<file path="config.mk">
export PLATFORM = asap7
export DESIGN_NAME = sccb_cmd_arbiter
export DESIGN_NICKNAME = d
export VERILOG_FILES = /design/src/rtl/sccb_cmd_arbiter.sv
export SDC_FILE = /design/constraint.sdc
export NUM_CORES = 1
export LEC_CHECK = 0
export BUFFER_PORTS_ARGS = -buffer_cell BUFx2_ASAP7_75t_R
export CAP_MARGIN = 20
export CORE_ASPECT_RATIO = 1.2
export CORE_UTILIZATION = 50
export CORNER = BC
export CTS_CLUSTER_DIAMETER = 20
export DETAILED_ROUTE_END_ITERATION = 12
export GPL_TIMING_DRIVEN = 0
export HOLD_SLACK_MARGIN = 10.0
export PLACE_DENSITY = 0.86
export SETUP_SLACK_MARGIN = 20.0
export SYNTH_ARGS = -nofsm -noshare
export SYNTH_HDL_FRONTEND = slang
export SYNTH_SLANG_ARGS = --single-unit
</file>
<file path="constraint.sdc">
# times in ps, capacitances in fF
create_clock -name CLK -period 360 [get_ports CLK]
set_input_delay 72 -clock CLK [delete_from_list [all_inputs] [get_ports CLK]]
set_output_delay 72 -clock CLK [all_outputs]
set_load 0.5 [all_outputs]
</file>
<file path="src/rtl/sccb_cmd_arbiter.sv">
// sccb_cmd_arbiter
//   Shares one SCCB register-write master between two requesters:
//   port 0 (boot-time camera init sequencer) and port 1 (runtime
//   reconfiguration). One addr/data write is arbitrated, latched and driven
//   through the master's ready/busy handshake at a time. The reserved pair
//   {DelayAddr, DelayData} is not written to the bus; it becomes a timed
//   wait of DelayCycles clocks instead.
//
//   Optional macro SCCB_RR_EN: round-robin arbitration between the two
//   ports (default build: fixed priority, port 0 wins a tie).
//
// Ports:
//   CLK, RST          clock, synchronous active-high reset
//   i_req[1:0]        per-port request, held until the matching o_ack bit
//   i_addr0/i_data0   port 0 register address/data
//   i_addr1/i_data1   port 1 register address/data
//   o_ack[1:0]        1-cycle pulse: that port's command was latched
//   o_done[1:0]       1-cycle pulse: that port's command finished
//   o_error           1-cycle pulse: master never accepted, command dropped
//   o_busy            high while the FSM is not IDLE
//   o_grant           port id owning the current command
//   o_sccb_addr/data  latched command towards the SCCB master
//   o_sccb_ready      command-valid towards the SCCB master
//   i_sccb_busy       SCCB master busy
//
// State | meaning
// IDLE  | waiting for a request while the master is idle
// ISSUE | o_sccb_ready high, waiting for the master to raise busy
// RUN   | master accepted, waiting for busy to fall
// DELAY | delay token latched, counting DelayCycles

module sccb_cmd_arbiter #(
  parameter int unsigned DelayCycles   = 500_000,
  parameter int unsigned AcceptTimeout = 1024,
  parameter logic [7:0]  DelayAddr     = 8'hFF,
  parameter logic [7:0]  DelayData     = 8'hFF
) (
  input  logic       CLK,
  input  logic       RST,
  input  logic [1:0] i_req,
  input  logic [7:0] i_addr0,
  input  logic [7:0] i_data0,
  input  logic [7:0] i_addr1,
  input  logic [7:0] i_data1,
  output logic [1:0] o_ack,
  output logic [1:0] o_done,
  output logic       o_error,
  output logic       o_busy,
  output logic       o_grant,
  output logic [7:0] o_sccb_addr,
  output logic [7:0] o_sccb_data,
  output logic       o_sccb_ready,
  input  logic       i_sccb_busy
);

  localparam int unsigned TMax = (DelayCycles > AcceptTimeout) ? DelayCycles : AcceptTimeout;
  localparam int TW = $clog2(TMax) + 1;
  localparam logic [TW-1:0] DelayLast  = TW'(DelayCycles - 1);
  localparam logic [TW-1:0] AcceptLast = TW'(AcceptTimeout - 1);

  localparam logic [1:0] IDLE  = 2'd0;
  localparam logic [1:0] ISSUE = 2'd1;
  localparam logic [1:0] RUN   = 2'd2;
  localparam logic [1:0] DELAY = 2'd3;

  logic [1:0]    state;
  logic [TW-1:0] timer;
  logic          win;
  logic [7:0]    sel_addr;
  logic [7:0]    sel_data;

`ifdef SCCB_RR_EN
  logic last_served;

  // On a tie the port that was not served last wins; a lone requester always wins.
  always_comb begin
    win = 1'b0;
    if (i_req[0] && i_req[1]) win = ~last_served;
    else                      win = ~i_req[0];
  end
`else
  always_comb begin
    win = ~i_req[0];
  end
`endif

  assign sel_addr = win ? i_addr1 : i_addr0;
  assign sel_data = win ? i_data1 : i_data0;

  always_ff @(posedge CLK) begin
    if (RST) begin
      state        <= IDLE;
      timer        <= '0;
      o_ack        <= '0;
      o_done       <= '0;
      o_error      <= 1'b0;
      o_busy       <= 1'b0;
      o_grant      <= 1'b0;
      o_sccb_addr  <= '0;
      o_sccb_data  <= '0;
      o_sccb_ready <= 1'b0;
`ifdef SCCB_RR_EN
      last_served  <= 1'b1;
`endif
    end else begin
      o_ack   <= '0;
      o_done  <= '0;
      o_error <= 1'b0;
      case (state)
        IDLE: begin
          if ((|i_req) && !i_sccb_busy) begin
            o_sccb_addr <= sel_addr;
            o_sccb_data <= sel_data;
            o_grant     <= win;
            o_ack       <= win ? 2'b10 : 2'b01;
            o_busy      <= 1'b1;
            timer       <= '0;
`ifdef SCCB_RR_EN
            last_served <= win;
`endif
            if (sel_addr == DelayAddr && sel_data == DelayData) begin
              state <= DELAY;
            end else begin
              state        <= ISSUE;
              o_sccb_ready <= 1'b1;
            end
          end
        end
        ISSUE: begin
          // o_sccb_ready is always high here, so busy alone means accepted.
          if (i_sccb_busy) begin
            o_sccb_ready <= 1'b0;
            state        <= RUN;
          end else if (timer == AcceptLast) begin
            o_sccb_ready <= 1'b0;
            o_error      <= 1'b1;
            o_busy       <= 1'b0;
            state        <= IDLE;
          end else begin
            timer <= timer + 1'b1;
          end
        end
        RUN: begin
          if (!i_sccb_busy) begin
            o_done <= o_grant ? 2'b10 : 2'b01;
            o_busy <= 1'b0;
            state  <= IDLE;
          end
        end
        DELAY: begin
          if (timer == DelayLast) begin
            o_done <= o_grant ? 2'b10 : 2'b01;
            o_busy <= 1'b0;
            state  <= IDLE;
          end else begin
            timer <= timer + 1'b1;
          end
        end
        default: state <= IDLE;
      endcase
    end
  end

endmodule
</file>
After elaboration in Yosys (flattened, before gate mapping)
Cells that the tools add are included.

cells by class
  add/subtract/negate cells = 1
  equal/unequal tests = 16
  multiplexer cells = 30
  bitwise logic cells = 4
  reduce and logical (&&, ||, !) cells = 14

operators with widths
  cell                                             number
  two-way mux 20 bit                               4
  case mux 20 bit (3 select lines)                 1
  adder 20 x 1 -> 20 bit, second input constant    1
  == test 20 x 10 -> 1 bit, second input constant  1
  == test 20 x 19 -> 1 bit, second input constant  1
  two-way mux 2 bit                                10
  == test 8 bit, second input constant             2
  two-way mux 8 bit                                2
  != test 2 bit, second input constant             8
  AND reduction 5 bit                              2
  two-way mux 1 bit                                9
  case mux 2 bit (4 select lines)                  1
  AND reduction 4 bit                              2
  OR reduction 3 bit                               2
  == test 2 bit, second input constant             2
  NOT 1 bit                                        4
  case mux 1 bit (4 select lines)                  1
  case mux 2 bit (2 select lines)                  1
  != test 3 bit, second input constant             1
  nonzero test 3 bit                               1
  == test 2 x 1 -> 1 bit, second input constant    1
  logical AND 1 bit                                2
  logical NOT 2 bit                                1
  case mux 1 bit (2 select lines)                  1
  4 further kinds                                  4

word-level totals
  bits in registers = 46
  bits of input ports = 37
  output and inout port bits = 24

Longest topological paths before layout
Gate-level depths: netlist of run 1.

  depth after elaboration = 6
  depth in mapped cells = 8

Worst setup path before layout of run 1
No wires, ideal clock.

  path type = input port to flip-flop
  start = input port i_sccb_busy
  end = register timer[10]
  library setup time = 7.0 ps
  data arrival time = 246.4 ps
  data required time = 353.0 ps
  setup slack = 106.5 ps
  stages = 7
  cells stage by stage = BUFx3 -> OR4x2 -> AO22x2 -> OR3x2 -> BUFx6f -> OR4x1 -> AO21x2

on the way
  cells in the longest elaborated chain, start to end = 4
  elaborated cells between the ends (all ways) = 5
  those cells by class = eq/ne: 2; reduce/logical: 3

ends and longest elaborated chain
  element                            RTL line  source
  from (decl)                        53        input logic i_sccb_busy
  logical NOT 1 bit                  -
  logical AND 1 bit                  111       if ((|i_req) && !i_sccb_busy) begin
  != test 2 bit (no line)            -
  AND reduction 5 bit (no line) (*)  -
  to (signal assigned)               140       timer <= timer + 1'b1;
  to (signal assigned)               156       timer <= timer + 1'b1;
  to (decl)                          67        logic [TW-1:0] timer;

Mark *: on every way between the ends. The rest lies on a longest branch, timed or not.
A chain may end at the register's enable or synchronous reset.

Worst setup path after layout of run 1
  start = register timer[0]
  end = register timer[18]

on the way
  cells in the longest elaborated chain, start to end = 4
  elaborated cells between the ends (all ways) = 10
  those cells by class = add/sub: 1; eq/ne: 4; mux: 4; reduce/logical: 1

ends and longest elaborated chain
  element                           RTL line  source
  adder 20 x 1 -> 20 bit            140, 156
  two-way mux 20 bit                134       end else if (timer == AcceptLast) begin
  two-way mux 20 bit                131       if (i_sccb_busy) begin
  case mux 20 bit (3 select lines)  109       case (state)

Parallel ways exist; a longest one is shown, timed or not. The select of a mux whose other input is x is not followed.

==> summary.md, run 1 <==
| Metric | Value |
|---|---|
| Setup WS post-layout | 119 ps |
| Routed wl M3 | roughly 390 um |
| HPWL after DPL | 601 um |
| Share of cells above drive strength 1 | approximately 37% |
| Reg2reg end | timer[18]$_SDFFE_PP0P_ |
| Post-DRT Antenna Nets | 0 |
| Post-Synthesis Cells | 295 |
| Leak | 26.6 nW |
| Die H | 11.5 um |
| RD Place Congestion | 0.551 |
| Compound-Gate Fraction of Synth Area | 24.2% |
| Vias in the first global route | 2,841 |
| Final wirelength | 738 um |
| CTS tree | built |
| Fillers | 365 |
| Port-buffer cells | 59 |
| Wire per inst | 1.72 um |
| Pin count of the biggest net entering global routing | 15 |
| Setup violators final | 0 |
| Vias/cell | between 6 and 7 |
| Max_cap viols | 0 |
| Fmax | 4150 MHz |
| First-pass GRT wire length | between 1000 and 1500 um |
| Total Power | 0.000409 W |
| Hold Path Sink | timer[7]$_SDFFE_PP0P_ |
| Critical-path maximum fanout | 5 |
| Nets | 398 |
| Chip width | 9.91 um |
| Post-synthesis adder-cell area fraction | 0% |
| CP required | just under 400 ps |
| Hold Vio Cnt, Final | 0 |
| Synth unique cells | 41 |
| Worst Setup End Kind | register |
| Initial DRC count | 45 |
| XOR/XNOR share of the synthesized area | 0.855% |
| Hold crit path type | reg2reg |
| Fin crit period | 241 ps |
| Register area | 13.4 um2 |
| Hold depth | 1 |
| WL M4 | 90 um |
| VDD IR max | 2780 uV |
| DIE AREA | around 110 um2 |
| Power per cell area | around 9200 mW/mm2 |
| FF-to-FF path depth | 6 |
| Ant. Diodes | 0 |
| Slew Viols, Final | 0 |
| Vias | around 2.8k |
| Commonest non-fill, non-tap cell in the layout | BUFx2 |
| Status | completed |
| Crit path DAT | 271 ps |
| Reg clk slew, reported paths | approximately 30 ps |
| Hold wc startpoint | timer[7]$_SDFFE_PP0P_ |
| Gr usage total | 8.19% |
| Crit share post-route | 66.9% |
| Total CTS buffers | 5 |
| Main synth FF type | DFFHQNx1 |
| Post-synthesis simple-gate area fraction | approximately 31% |
| Hold Buf Count CTS | 0 |
| Crit path launch type | register |
| Sinks on Clock Net | 46 |
| Total gr overflow | 0 |
| Fraction of registers with async set/reset | 0% |
| Yosys reg bits | 46 |
| DRC viols | 0 |
| R2R Setup Slk | 119 ps |
| CP startpoint | timer[0]$_SDFFE_PP0P_ |
| Wl on M2 | approximately 240 um |
| Initial Utilization | 52.2% |
| R2R Path Start | timer[0]$_SDFFE_PP0P_ |
| Area Overhead vs Synth | 18.8% |
| Synth warn | 1 |
| Number of setup buffers added after CTS | 0 |
| Post-Syn Area | 37.5 um2 |
| Root Buffer | BUFx2 |
| Largest family of logic cells by synthesized area | simple AND/OR/NAND/NOR gates |
| Critical path class | reg2reg |
| WHS | 41.5 ps |
| H-tree Lvls | 2 |
| Most frequent cells in the layout | BUFx2, DFFHQNx1, INVx1 |
| Syn_nets | 332 |
| Worst slew pin tran | 43.8 ps |
| IO Count | 61 |
| Worst-Skew Late Latency | around 41 ps |
| Sum Neg Setup Slack | 0 ps |
| Post-Syn Area per Cell | 0.127 um2 |
| Finished Core Util | 62.0% |
| Area of the multi-input gates | 20.9 um2 |
| Longest Clk Path Bufs | 2 |
| Place WS | 84.7 ps |
| Sequential cell area fraction in the yosys report | 35.7% |
| Max Clock Skew | between 4 and 5 ps |
| Slew headroom | between 80 and 90% |
| Detailed Routing Iterations Pass 1 | 4 |
| Core box area | between 70 and 80 um2 |
| # resized after CTS | 0 |
| Row count | 34 |
| RSZ-0062 raised after global routing | no |
[synthesized netlist by cell type, types with 6 or more instances]
library cell / count / area [um2]
AND2x2: 22 / 1.92
AND3x1: 12 / 1.05
AND4x1: 10 / 1.02
AND5x1: 7 / 0.816
AO21x1: 31 / 2.71
AO22x1: 15 / 1.97
AOI21x1: 9 / 1.05
BUFx2: 9 / 0.656
DFFHQNx1: 46 / 13.4
INVx1: 37 / 1.62
NOR2x1: 23 / 2.01
OAI21x1: 6 / 0.700
OR3x1: 9 / 0.787
OR4x1: 10 / 1.02
[cells by family (layout without fill, tap and decap cells)]
group / count (synthesis) / after routing
xor gates and xnor gates: 2 / 2
DFF: 46 / 46
AOI/OAI and AO/OA: 79 / 79
and+or+nand+nor: 114 / 114
buffers and inverters: 54 / 121
[critical path, stage by stage, from the launching register on]
cell and delay [ps]:
DFFHQNx1 54, OR4x1 39, OR3x1 31, OR5x1 47, OR3x1 28, OA21x2 20
NOR3x1 9
[stage by stage]
stage / area, um2 / instances
after floorplan: 37.5 / 295
after global placement: 43.8 / 422
after detailed placement: 43.8 / 422
after CTS: 44.6 / 430
after global routing: 44.6 / 430
final: 44.6 / 430
[final cells by class]
type | count | share of cell area, %
Buffer | 15 | 3.17
Tap cell | 68 | 4.45
Timing Repair Buffer | 59 | 9.65
Clock inverter | 1 | 0.229
Multi-Input combinational cell | 195 | 46.9
Clock buffer | 7 | 1.50
Inverter | 39 | 3.99
Sequential cell | 46 | 30.1
[sequential cells by signal (all words and copies together), names as in the netlist]
name / flops
timer: 20
o_sccb_addr: 8
o_sccb_data: 8
o_ack: 2
o_done: 2
state: 2
o_busy: 1
o_error: 1
o_grant: 1
o_sccb_ready: 1
[per-layer routing]
metal	vias to the layer above	share of wire, %	global-route usage (%)
M1	1178	-	-
M5	0	2.4	1.81
M6	0	0	0
M4	27	12	4.37
M2	1472	33	15.5
M7	-	0	0
M3	170	52	18.0
[how the worst max path moves through the flow]
stage,end,slack [ps]
after CTS,timer[18]$_SDFFE_PP0P_,119
after global routing,timer[18]$_SDFFE_PP0P_,113
final,timer[18]$_SDFFE_PP0P_,119
after detailed placement,timer[10]$_SDFFE_PP0P_,85
after floorplan,timer[10]$_SDFFE_PP0P_,107
after global placement,timer[10]$_SDFFE_PP0P_,86
[power by group]
group | switching, W | total (W) | internal, W | leakage [nW]
Clock | 0.0000637 | 0.000108 | 0.0000439 | 0.571
Sequential | 0.00000432 | 0.000210 | 0.000205 | 7.55
Combinational | 0.0000471 | 0.0000916 | 0.0000445 | 18.4
Total | 0.000115 | 0.000409 | 0.000294 | 26.6
(Power assumes the default switching activity.)
==> inputs of run 2 (changes only) <==
--- a/config.mk
+++ b/config.mk
@@ -14,7 +14,7 @@
 export DETAILED_ROUTE_END_ITERATION = 12
 export GPL_TIMING_DRIVEN = 0
 export HOLD_SLACK_MARGIN = 10.0
-export PLACE_DENSITY = 0.86
+export PLACE_DENSITY = 0.89
 export SETUP_SLACK_MARGIN = 20.0
 export SYNTH_ARGS = -nofsm -noshare
 export SYNTH_HDL_FRONTEND = slang
==> constraint.sdc (replaced) <==
# times in ps, capacitances in fF
create_clock -name CLK -period 215 [get_ports CLK]
set_input_delay 43 -clock CLK [delete_from_list [all_inputs] [get_ports CLK]]
set_output_delay 43 -clock CLK [all_outputs]
set_load 0.5 [all_outputs]
==> run 2 against run 1 <==
Net effect:
- clock skew shrank 0.15 ps
- highest routed layer unchanged
- largest power group unchanged
- sequential power grew 67%
- critical endpoint is now timer[4]$_SDFFE_PP0P_
- worst hold slack worse by 20 ps
- first-iteration DRC count up 36%
- the run now ends with setup timing unresolved
==> summary.md, run 2 (synthesis results as in run 1) <==
| Metric | Value |
|---|---|
| CP startpoint | timer[12]$_SDFFE_PP0P_ (was timer[0]$_SDFFE_PP0P_) |
| WL M4 | 96 um (was 90 um) |
| Placement Cell Area | 43.9 um2 (was 43.8 um2) |
| Hold Buf Count CTS | 0 (unchanged) |
| Pin count of the biggest net entering global routing | 15 (unchanged) |
| Slowest stage cell, crit path | DFFHQNx1 (unchanged) |
| Routed wl M3 | 443 um (was 385 um) |
| Power per cell area | 15,000 mW/mm2 (was 9170 mW/mm2) |
| WHS | 21.8 ps (was 41.5 ps) |
| Failing checks | setup timing |
| VDD IR max | 3410 uV (was 2780 uV) |
| Max Clock Skew | 3.94 ps (was 4.09 ps) |
| CP Cell Sequence | BUFx6f > AND4x2 > AND3x4 > AND5x2 > OR4x2 > XOR2x2 > AND2x2 (was OR4x1 > OR3x1 > OR5x1 > OR3x1 > OA21x2 > NOR3x1) |
| Max FFs per register | 20 (unchanged) |
| Area Overhead vs Synth | 31.8% (was 18.8%) |
| Share of cells above drive strength 1 | 46.6% (was 36.7%) |
| Hold wc startpoint | RST (was timer[7]$_SDFFE_PP0P_) |
| Worst Setup End Kind | register (unchanged) |
| CP peak stage delay | 43 ps (was 54 ps) |
| R2R Path Start | timer[12]$_SDFFE_PP0P_ (was timer[0]$_SDFFE_PP0P_) |
| FF-to-FF path depth | 7 (was 6) |
| Vias/cell | 6.53 (was 6.62) |
| RD Place Congestion | 0.556 (was 0.551) |
| First-pass GRT wire length | 1320 um (was 1250 um) |
| Vias in the first global route | 3,007 (was 2,841) |
| Worst-Skew Late Latency | 42 ps (was 41 ps) |
| Ant. Diodes | 0 (unchanged) |
| Initial Utilization | 52.2% (unchanged) |
| Total gr overflow | 0 (unchanged) |
| Slew Viols, Final | 0 (unchanged) |
| Nets | 444 (was 398) |
| Grt M4 use | 4.65% (was 4.37%) |
| Setup violators final | 1 (was 0) |
| Post-DRT Antenna Nets | 0 (unchanged) |
| Port-buffer cells | 59 (unchanged) |
| Total CTS buffers | 5 (unchanged) |
| Total stage count of the critical path | 7 (was 6) |
| GR Util M3 | 19.3% (was 18.0%) |
| Critical-path maximum fanout | 6 (was 5) |
| CP required | 249 ps (was 391 ps) |
| H-tree Lvls | 2 (unchanged) |
| Sinks on Clock Net | 46 (unchanged) |
| Largest register by flop count | timer (unchanged) |
| Vias | 3,106 (was 2,847) |
| CTS tree | built (unchanged) |
| Sum Neg Setup Slack | -0.0808 ps (was 0 ps) |
| Max_cap viols | 0 (unchanged) |
| Crit path DAT | 249 ps (was 271 ps) |
| Core box area | 71.9 um2 (unchanged) |
| Root Buffer | BUFx2 (unchanged) |
| Leak | 34.3 nW (was 26.6 nW) |
| Critical Path Sink | timer[4]$_SDFFE_PP0P_ (was timer[18]$_SDFFE_PP0P_) |
| RSZ-0062 raised after global routing | yes (was no) |
| R2R Setup Slk | -0.08 ps (was 119 ps) |
| Placed cell count | 422 (unchanged) |
| Reg2reg end | timer[4]$_SDFFE_PP0P_ (was timer[18]$_SDFFE_PP0P_) |
| Cell area after layout | 49.5 um2 (was 44.6 um2) |
| Delay-heaviest family, CP | simple AND/OR/NAND/NOR gates (unchanged) |
| HPWL after DPL | 601 um (about the same) |
| IO Count | 61 (unchanged) |
| GR peak layer | M3 (unchanged) |
| Wire per inst | 1.74 um (was 1.72 um) |
| Wl on M2 | 266 um (was 243 um) |
| Slew headroom | 85.9% (was 86.3%) |
| Detailed Routing Iterations Pass 1 | 3 (was 4) |
| Initial DRC count | 61 (was 45) |
| Crit path launch type | register (unchanged) |
| Finished Layout Cells | 476 (was 430) |
| Status | finished, violations left (was completed) |
| Fin crit period | 215 ps (was 241 ps) |
| Row count | 34 (unchanged) |
| Setup WS post-layout | -0.0808 ps (was 119 ps) |
| Buf/Inv on CP | 1 (was 0) |
| Final wirelength | 827 um (was 738 um) |
| Die H | 11.5 um (unchanged) |
| Gr usage total | 8.73% (was 8.19%) |
| Hold crit path type | in2reg (was reg2reg) |
| Crit share post-route | 100% (was 66.9%) |
| Largest regs | timer: 20 flops, o_sccb_addr: 8 flops, o_sccb_data: 8 flops (unchanged) |
| DRC viols | 0 (unchanged) |
| Reg clk slew, reported paths | 31 ps (was 30 ps) |
| Chip width | 9.91 um (unchanged) |
| Hold Vio Cnt, Final | 0 (unchanged) |
| M2 Usage GRT | 15.7% (was 15.5%) |
| Critical path class | reg2reg (unchanged) |
| Fmax | 4650 MHz (was 4150 MHz) |
| Most frequent cells in the layout | BUFx2, BUFx3, DFFHQNx1 (was BUFx2, DFFHQNx1, INVx1) |
| Commonest non-fill, non-tap cell in the layout | BUFx2 (unchanged) |
| Total Power | 0.000741 W (was 0.000409 W) |
| DIE AREA | 114 um2 (unchanged) |
| Longest Clk Path Bufs | 2 (unchanged) |
| Worst slew pin tran | 45.1 ps (was 43.8 ps) |
## run 2: cell types whose count changed in the layout (fill, tap and decap cells not counted), moves of 3 or more
cell,previous run,this run
BUFx6f,4,8
DFFHQNx1,46,41
BUFx3,2,47
NOR2x1,23,20
NOR2x2,0,3
DFFHQNx2,0,5
BUFx2,74,70
## run 2: worst min path at each step
stage,to,slack [ps],cells after the start
3_3_place_gp,timer[7]$_SDFFE_PP0P_,40,1
3_5_place_dp,timer[7]$_SDFFE_PP0P_,41,1
5_1_grt,o_done[0]$_SDFF_PP0_,19,3
2_1_floorplan,timer[7]$_SDFFE_PP0P_,38,1
6_report,o_done[0]$_SDFF_PP0_,22,3
4_1_cts,o_done[0]$_SDFF_PP0_,20,3
## run 2: layout make-up
| class | instances | area [um2] |
|---|---|---|
| fill | 336 | 22.4 |
| multi-input combinational | 195 | 21.2 |
| sequential | 46 | 13.5 |
| timing repair buffer | 105 | 8.59 |
| tap | 68 | 1.98 |
| inverter | 39 | 1.79 |
| buffer | 15 | 1.47 |
| clock buffer | 7 | 0.875 |
| clock inverter | 1 | 0.0729 |
## run 2: metal layers
layer  vias to the layer above  share of wire (%)
M1                        1270                  -
M7                           -                  0
M3                         218                 54
M6                           0                  0
M4                          26                 12
M2                        1592                 32
M5                           0                2.4
## run 2: worst register-to-register path, stage delays in order, from the launching register on
cell	delay (ps)
DFFHQNx1	43
BUFx6f	14
AND4x2	30
AND3x4	24
AND5x2	31
OR4x2	25
XOR2x2	26
AND2x2	14
## run 2: power breakdown
part / internal, W / leakage (nW) / switching (W)
clock network: 0.000102 / 0.766 / 0.000108
logic: 0.0000938 / 25.8 / 0.0000867
registers: 0.000344 / 7.77 / 0.00000624
## run 2: repair_timing
action | in CTS | in global routing
cloned | 1 | 0
resized for setup | 8 | 8
endpoints found under the setup margin | 33 | 34
pin swaps | 29 | 21
setup buffers | 32 | 13
## run 2: through the flow
stage	util, %	setup WS, ps
2_1_floorplan	-	-6.05
3_3_place_gp	61.1	-27.2
3_5_place_dp	61.1	-28.5
4_1_cts	66.7	-2.19
5_1_grt	68.8	-4.59
6_report	68.8	-0.0808
==> inputs of run 3 (changes only) <==
--- a/config.mk
+++ b/config.mk
@@ -12,7 +12,6 @@
 export CORNER = BC
 export CTS_CLUSTER_DIAMETER = 20
 export DETAILED_ROUTE_END_ITERATION = 12
-export GPL_TIMING_DRIVEN = 0
 export HOLD_SLACK_MARGIN = 10.0
 export PLACE_DENSITY = 0.89
 export SETUP_SLACK_MARGIN = 20.0
==> run 3 against run 2 <==
Net effect:
- utilization grew 2.5 points
- die area is the same
- final cell count up 2.3%
- non-clock buffer count is 10 higher
- power up 2.9%
- critical path depth unchanged
- combinational power hardly changed
- clock-buffer cell count stayed put
- sequential share of layout area decreased by 1.0 points
- maximum frequency about the same
- the flow still finishes with violations (setup timing)
- register-to-register slack is essentially flat
- via count is 6.3% higher
==> summary.md, run 3 (synthesis results as in run 1) <==
| Metric | Value |
|---|---|
| Status | finished, violations left (unchanged) |
| Failing checks | setup timing (unchanged) |
| Pin count of the biggest net entering global routing | 17 (was 15) |
| RD Place Congestion | 0.561 (was 0.556) |
| Vias/cell | 6.78 (was 6.53) |
| Detailed Routing Iterations Pass 1 | 4 (was 3) |
| Nets | 455 (was 444) |
| Setup WS post-layout | -0.291 ps (was -0.0808 ps) |
| CP required | 248 ps (was 249 ps) |
| Vias | 3,302 (was 3,106) |
| Max_cap viols | 0 (unchanged) |
| Crit share post-route | 100% (about the same) |
| Largest register by flop count | timer (unchanged) |
| VDD IR max | 4740 uV (was 3410 uV) |
| Port-buffer cells | 60 (was 59) |
| Buf/Inv on CP | 1 (unchanged) |
| Routed wl M3 | 496 um (was 443 um) |
| IO Count | 61 (unchanged) |
| Most frequent CP cell | OR3x1 |
| Commonest non-fill, non-tap cell in the layout | BUFx2 (unchanged) |
| Slew Viols, Final | 0 (unchanged) |
| P_sw | 0.000212 W (was 0.000201 W) |
| Sw Ratio | 27.8% (was 27.1%) |
| Share of cells above drive strength 1 | 48.4% (was 46.6%) |
| Vias in the first global route | 3,332 (was 3,007) |
| Fmax | 4640 MHz (was 4650 MHz) |
| DRC viols | 0 (unchanged) |
| Max FFs per register | 20 (unchanged) |
| CTS tree | built (unchanged) |
| Gr usage total | 10.2% (was 8.73%) |
| Crit path DAT | 248 ps (was 249 ps) |
| Chip width | 9.91 um (unchanged) |
| Register share of total power | 46.2% (was 47.3%) |
| Root Buffer | BUFx2 (unchanged) |
| Delay-heaviest family, CP | simple AND/OR/NAND/NOR gates (unchanged) |
| Setup violators final | 1 (unchanged) |
| Critical path class | reg2reg (unchanged) |
| Fin crit period | 215 ps (about the same) |
| Hold Vio Cnt, Final | 0 (unchanged) |
| Power per cell area | 14,900 mW/mm2 (was 15,000 mW/mm2) |
| Ant. Diodes | 0 (unchanged) |
| Core box area | 71.9 um2 (unchanged) |
| Die H | 11.5 um (unchanged) |
| Worst-Skew Late Latency | 42 ps (about the same) |
| WL M4 | 111 um (was 96 um) |
| Post-DRT Antenna Nets | 0 (unchanged) |
| Most frequent cells in the layout | BUFx2, BUFx3, DFFHQNx1 (unchanged) |
| Total Power | 0.000763 W (was 0.000741 W) |
| Int Pwr | 0.000551 W (was 0.000540 W) |
| First-pass GRT wire length | 1530 um (was 1320 um) |
| Slew headroom | 86.2% (was 85.9%) |
| Initial DRC count | 75 (was 61) |
| Worst Setup End Kind | register (unchanged) |
| Longest Clk Path Bufs | 2 (unchanged) |
| Finished Core Util | 71.3% (was 68.8%) |
| Total gr overflow | 0 (unchanged) |
| Row count | 34 (unchanged) |
| Crit path launch type | register (unchanged) |
| Sinks on Clock Net | 46 (unchanged) |
| Wire per inst | 1.93 um (was 1.74 um) |
| Initial Utilization | 52.2% (unchanged) |
| CP peak stage delay | 47 ps (was 43 ps) |
| CP Cell Sequence | OR4x1 > OR3x1 > OR5x1 > BUFx3 > OR3x1 > AOI21x1 > AO21x1 (was BUFx6f > AND4x2 > AND3x4 > AND5x2 > OR4x2 > XOR2x2 > AND2x2) |
| Max Clock Skew | 3.70 ps (was 3.94 ps) |
| Slowest stage cell, crit path | DFFHQNx2 (was DFFHQNx1) |
| Total CTS buffers | 5 (unchanged) |
| Wl on M2 | 300 um (was 266 um) |
| Fillers | 337 (was 336) |
| RSZ-0062 raised after global routing | yes (unchanged) |
| Comb pwr share | 24.2% (was 24.4%) |
| Final wirelength | 942 um (was 827 um) |
| Reg clk slew, reported paths | 35 ps (was 31 ps) |
| H-tree Lvls | 2 (unchanged) |
| Hold crit path type | in2reg (unchanged) |
| Worst slew pin tran | 44.3 ps (was 45.1 ps) |
| Critical-path maximum fanout | 3 (was 6) |
| Clock share of power | 29.6% (was 28.4%) |
| DIE AREA | 114 um2 (unchanged) |
| Largest regs | timer: 20 flops, o_sccb_addr: 8 flops, o_sccb_data: 8 flops (unchanged) |
| HPWL after DPL | 645 um (was 601 um) |
| Leak | 35.8 nW (was 34.3 nW) |
| Area Overhead vs Synth | 36.6% (was 31.8%) |
## run 3: changes by cell type in the layout (fill, tap and decap cells not counted), sizes merged
cell and change:
NOR3 +1, BUF +10
## run 3: metrics by stage
stage | instances | setup WS (ps) | TNS, ps | hold WS, ps | cell area, um2
floorplan | 295 | -6.05 | -13.2 | 38.4 | 37.6
global placement | 452 | -6.23 | -17.0 | 41.8 | 46.7
detailed placement | 452 | -9.39 | -40.0 | 43.2 | 46.7
CTS | 482 | 3.47 | 0 | 23.5 | 50.7
global route | 487 | -3.40 | -10.2 | 21.8 | 51.2
finish | 487 | -0.291 | -0.291 | 22.8 | 51.2
## run 3: area by class of cell
cell class | instances | area (um2) | share of cell area, %
Clock buffer | 7 | 0.919 | 1.79
Clock inverter | 1 | 0.117 | 0.228
Inverter | 39 | 1.81 | 3.53
Multi-Input combinational cell | 196 | 21.8 | 42.6
Sequential cell | 46 | 13.5 | 26.3
Tap cell | 68 | 1.98 | 3.87
Timing Repair Buffer | 130 | 11.1 | 21.7
## run 3: worst register-to-register path, stage delays in order (launching register included)
cell and delay (ps):
DFFHQNx2 47, OR4x1 32, OR3x1 26, OR5x1 39, BUFx3 19, OR3x1 21, AOI21x1 9, AO21x1 14
## run 3: per-layer routing
| metal | up-vias | track usage [%] |
|---|---|---|
| M7 | - | 0 |
| M6 | 0 | 0 |
| M5 | 2 | 2.93 |
| M4 | 37 | 4.91 |
| M3 | 234 | 22.5 |
| M2 | 1735 | 18.9 |
| M1 | 1294 | - |
## run 3: path summary, 6_finish.rpt
kind	from	to	slack (ps)	cells after the start
worst max-delay path	timer[4]$_SDFFE_PP0P_	timer[16]$_SDFFE_PP0P_	-0.3	7
worst max register to register	timer[4]$_SDFFE_PP0P_	timer[16]$_SDFFE_PP0P_	-0.3	7
worst min-delay path	i_data1[1]	o_sccb_data[1]$_SDFFE_PP0P_	23	3
worst min register to register	o_grant$_SDFFE_PP0P_	o_done[1]$_SDFF_PP0_	45	2
## run 3: power by group through the flow
stage	Sequential [W]	Combinational (W)	Clock (W)
6_report	0.000352	0.000184	0.000226
5_1_grt	0.000353	0.000190	0.000234
4_1_cts	0.000352	0.000182	0.000225
3_5_place_dp	0.000364	0.000169	0
3_3_place_gp	0.000364	0.000167	0
2_1_floorplan	0.000363	0.000113	0
## run 3: what timing repair did
action | CTS | global route
hold buffers | 0 | 0
pin swaps | 27 | 21
cloned | 1 | 0
setup buffers | 21 | 5
setup endpoints to repair | 34 | 31
resized for setup | 15 | 3
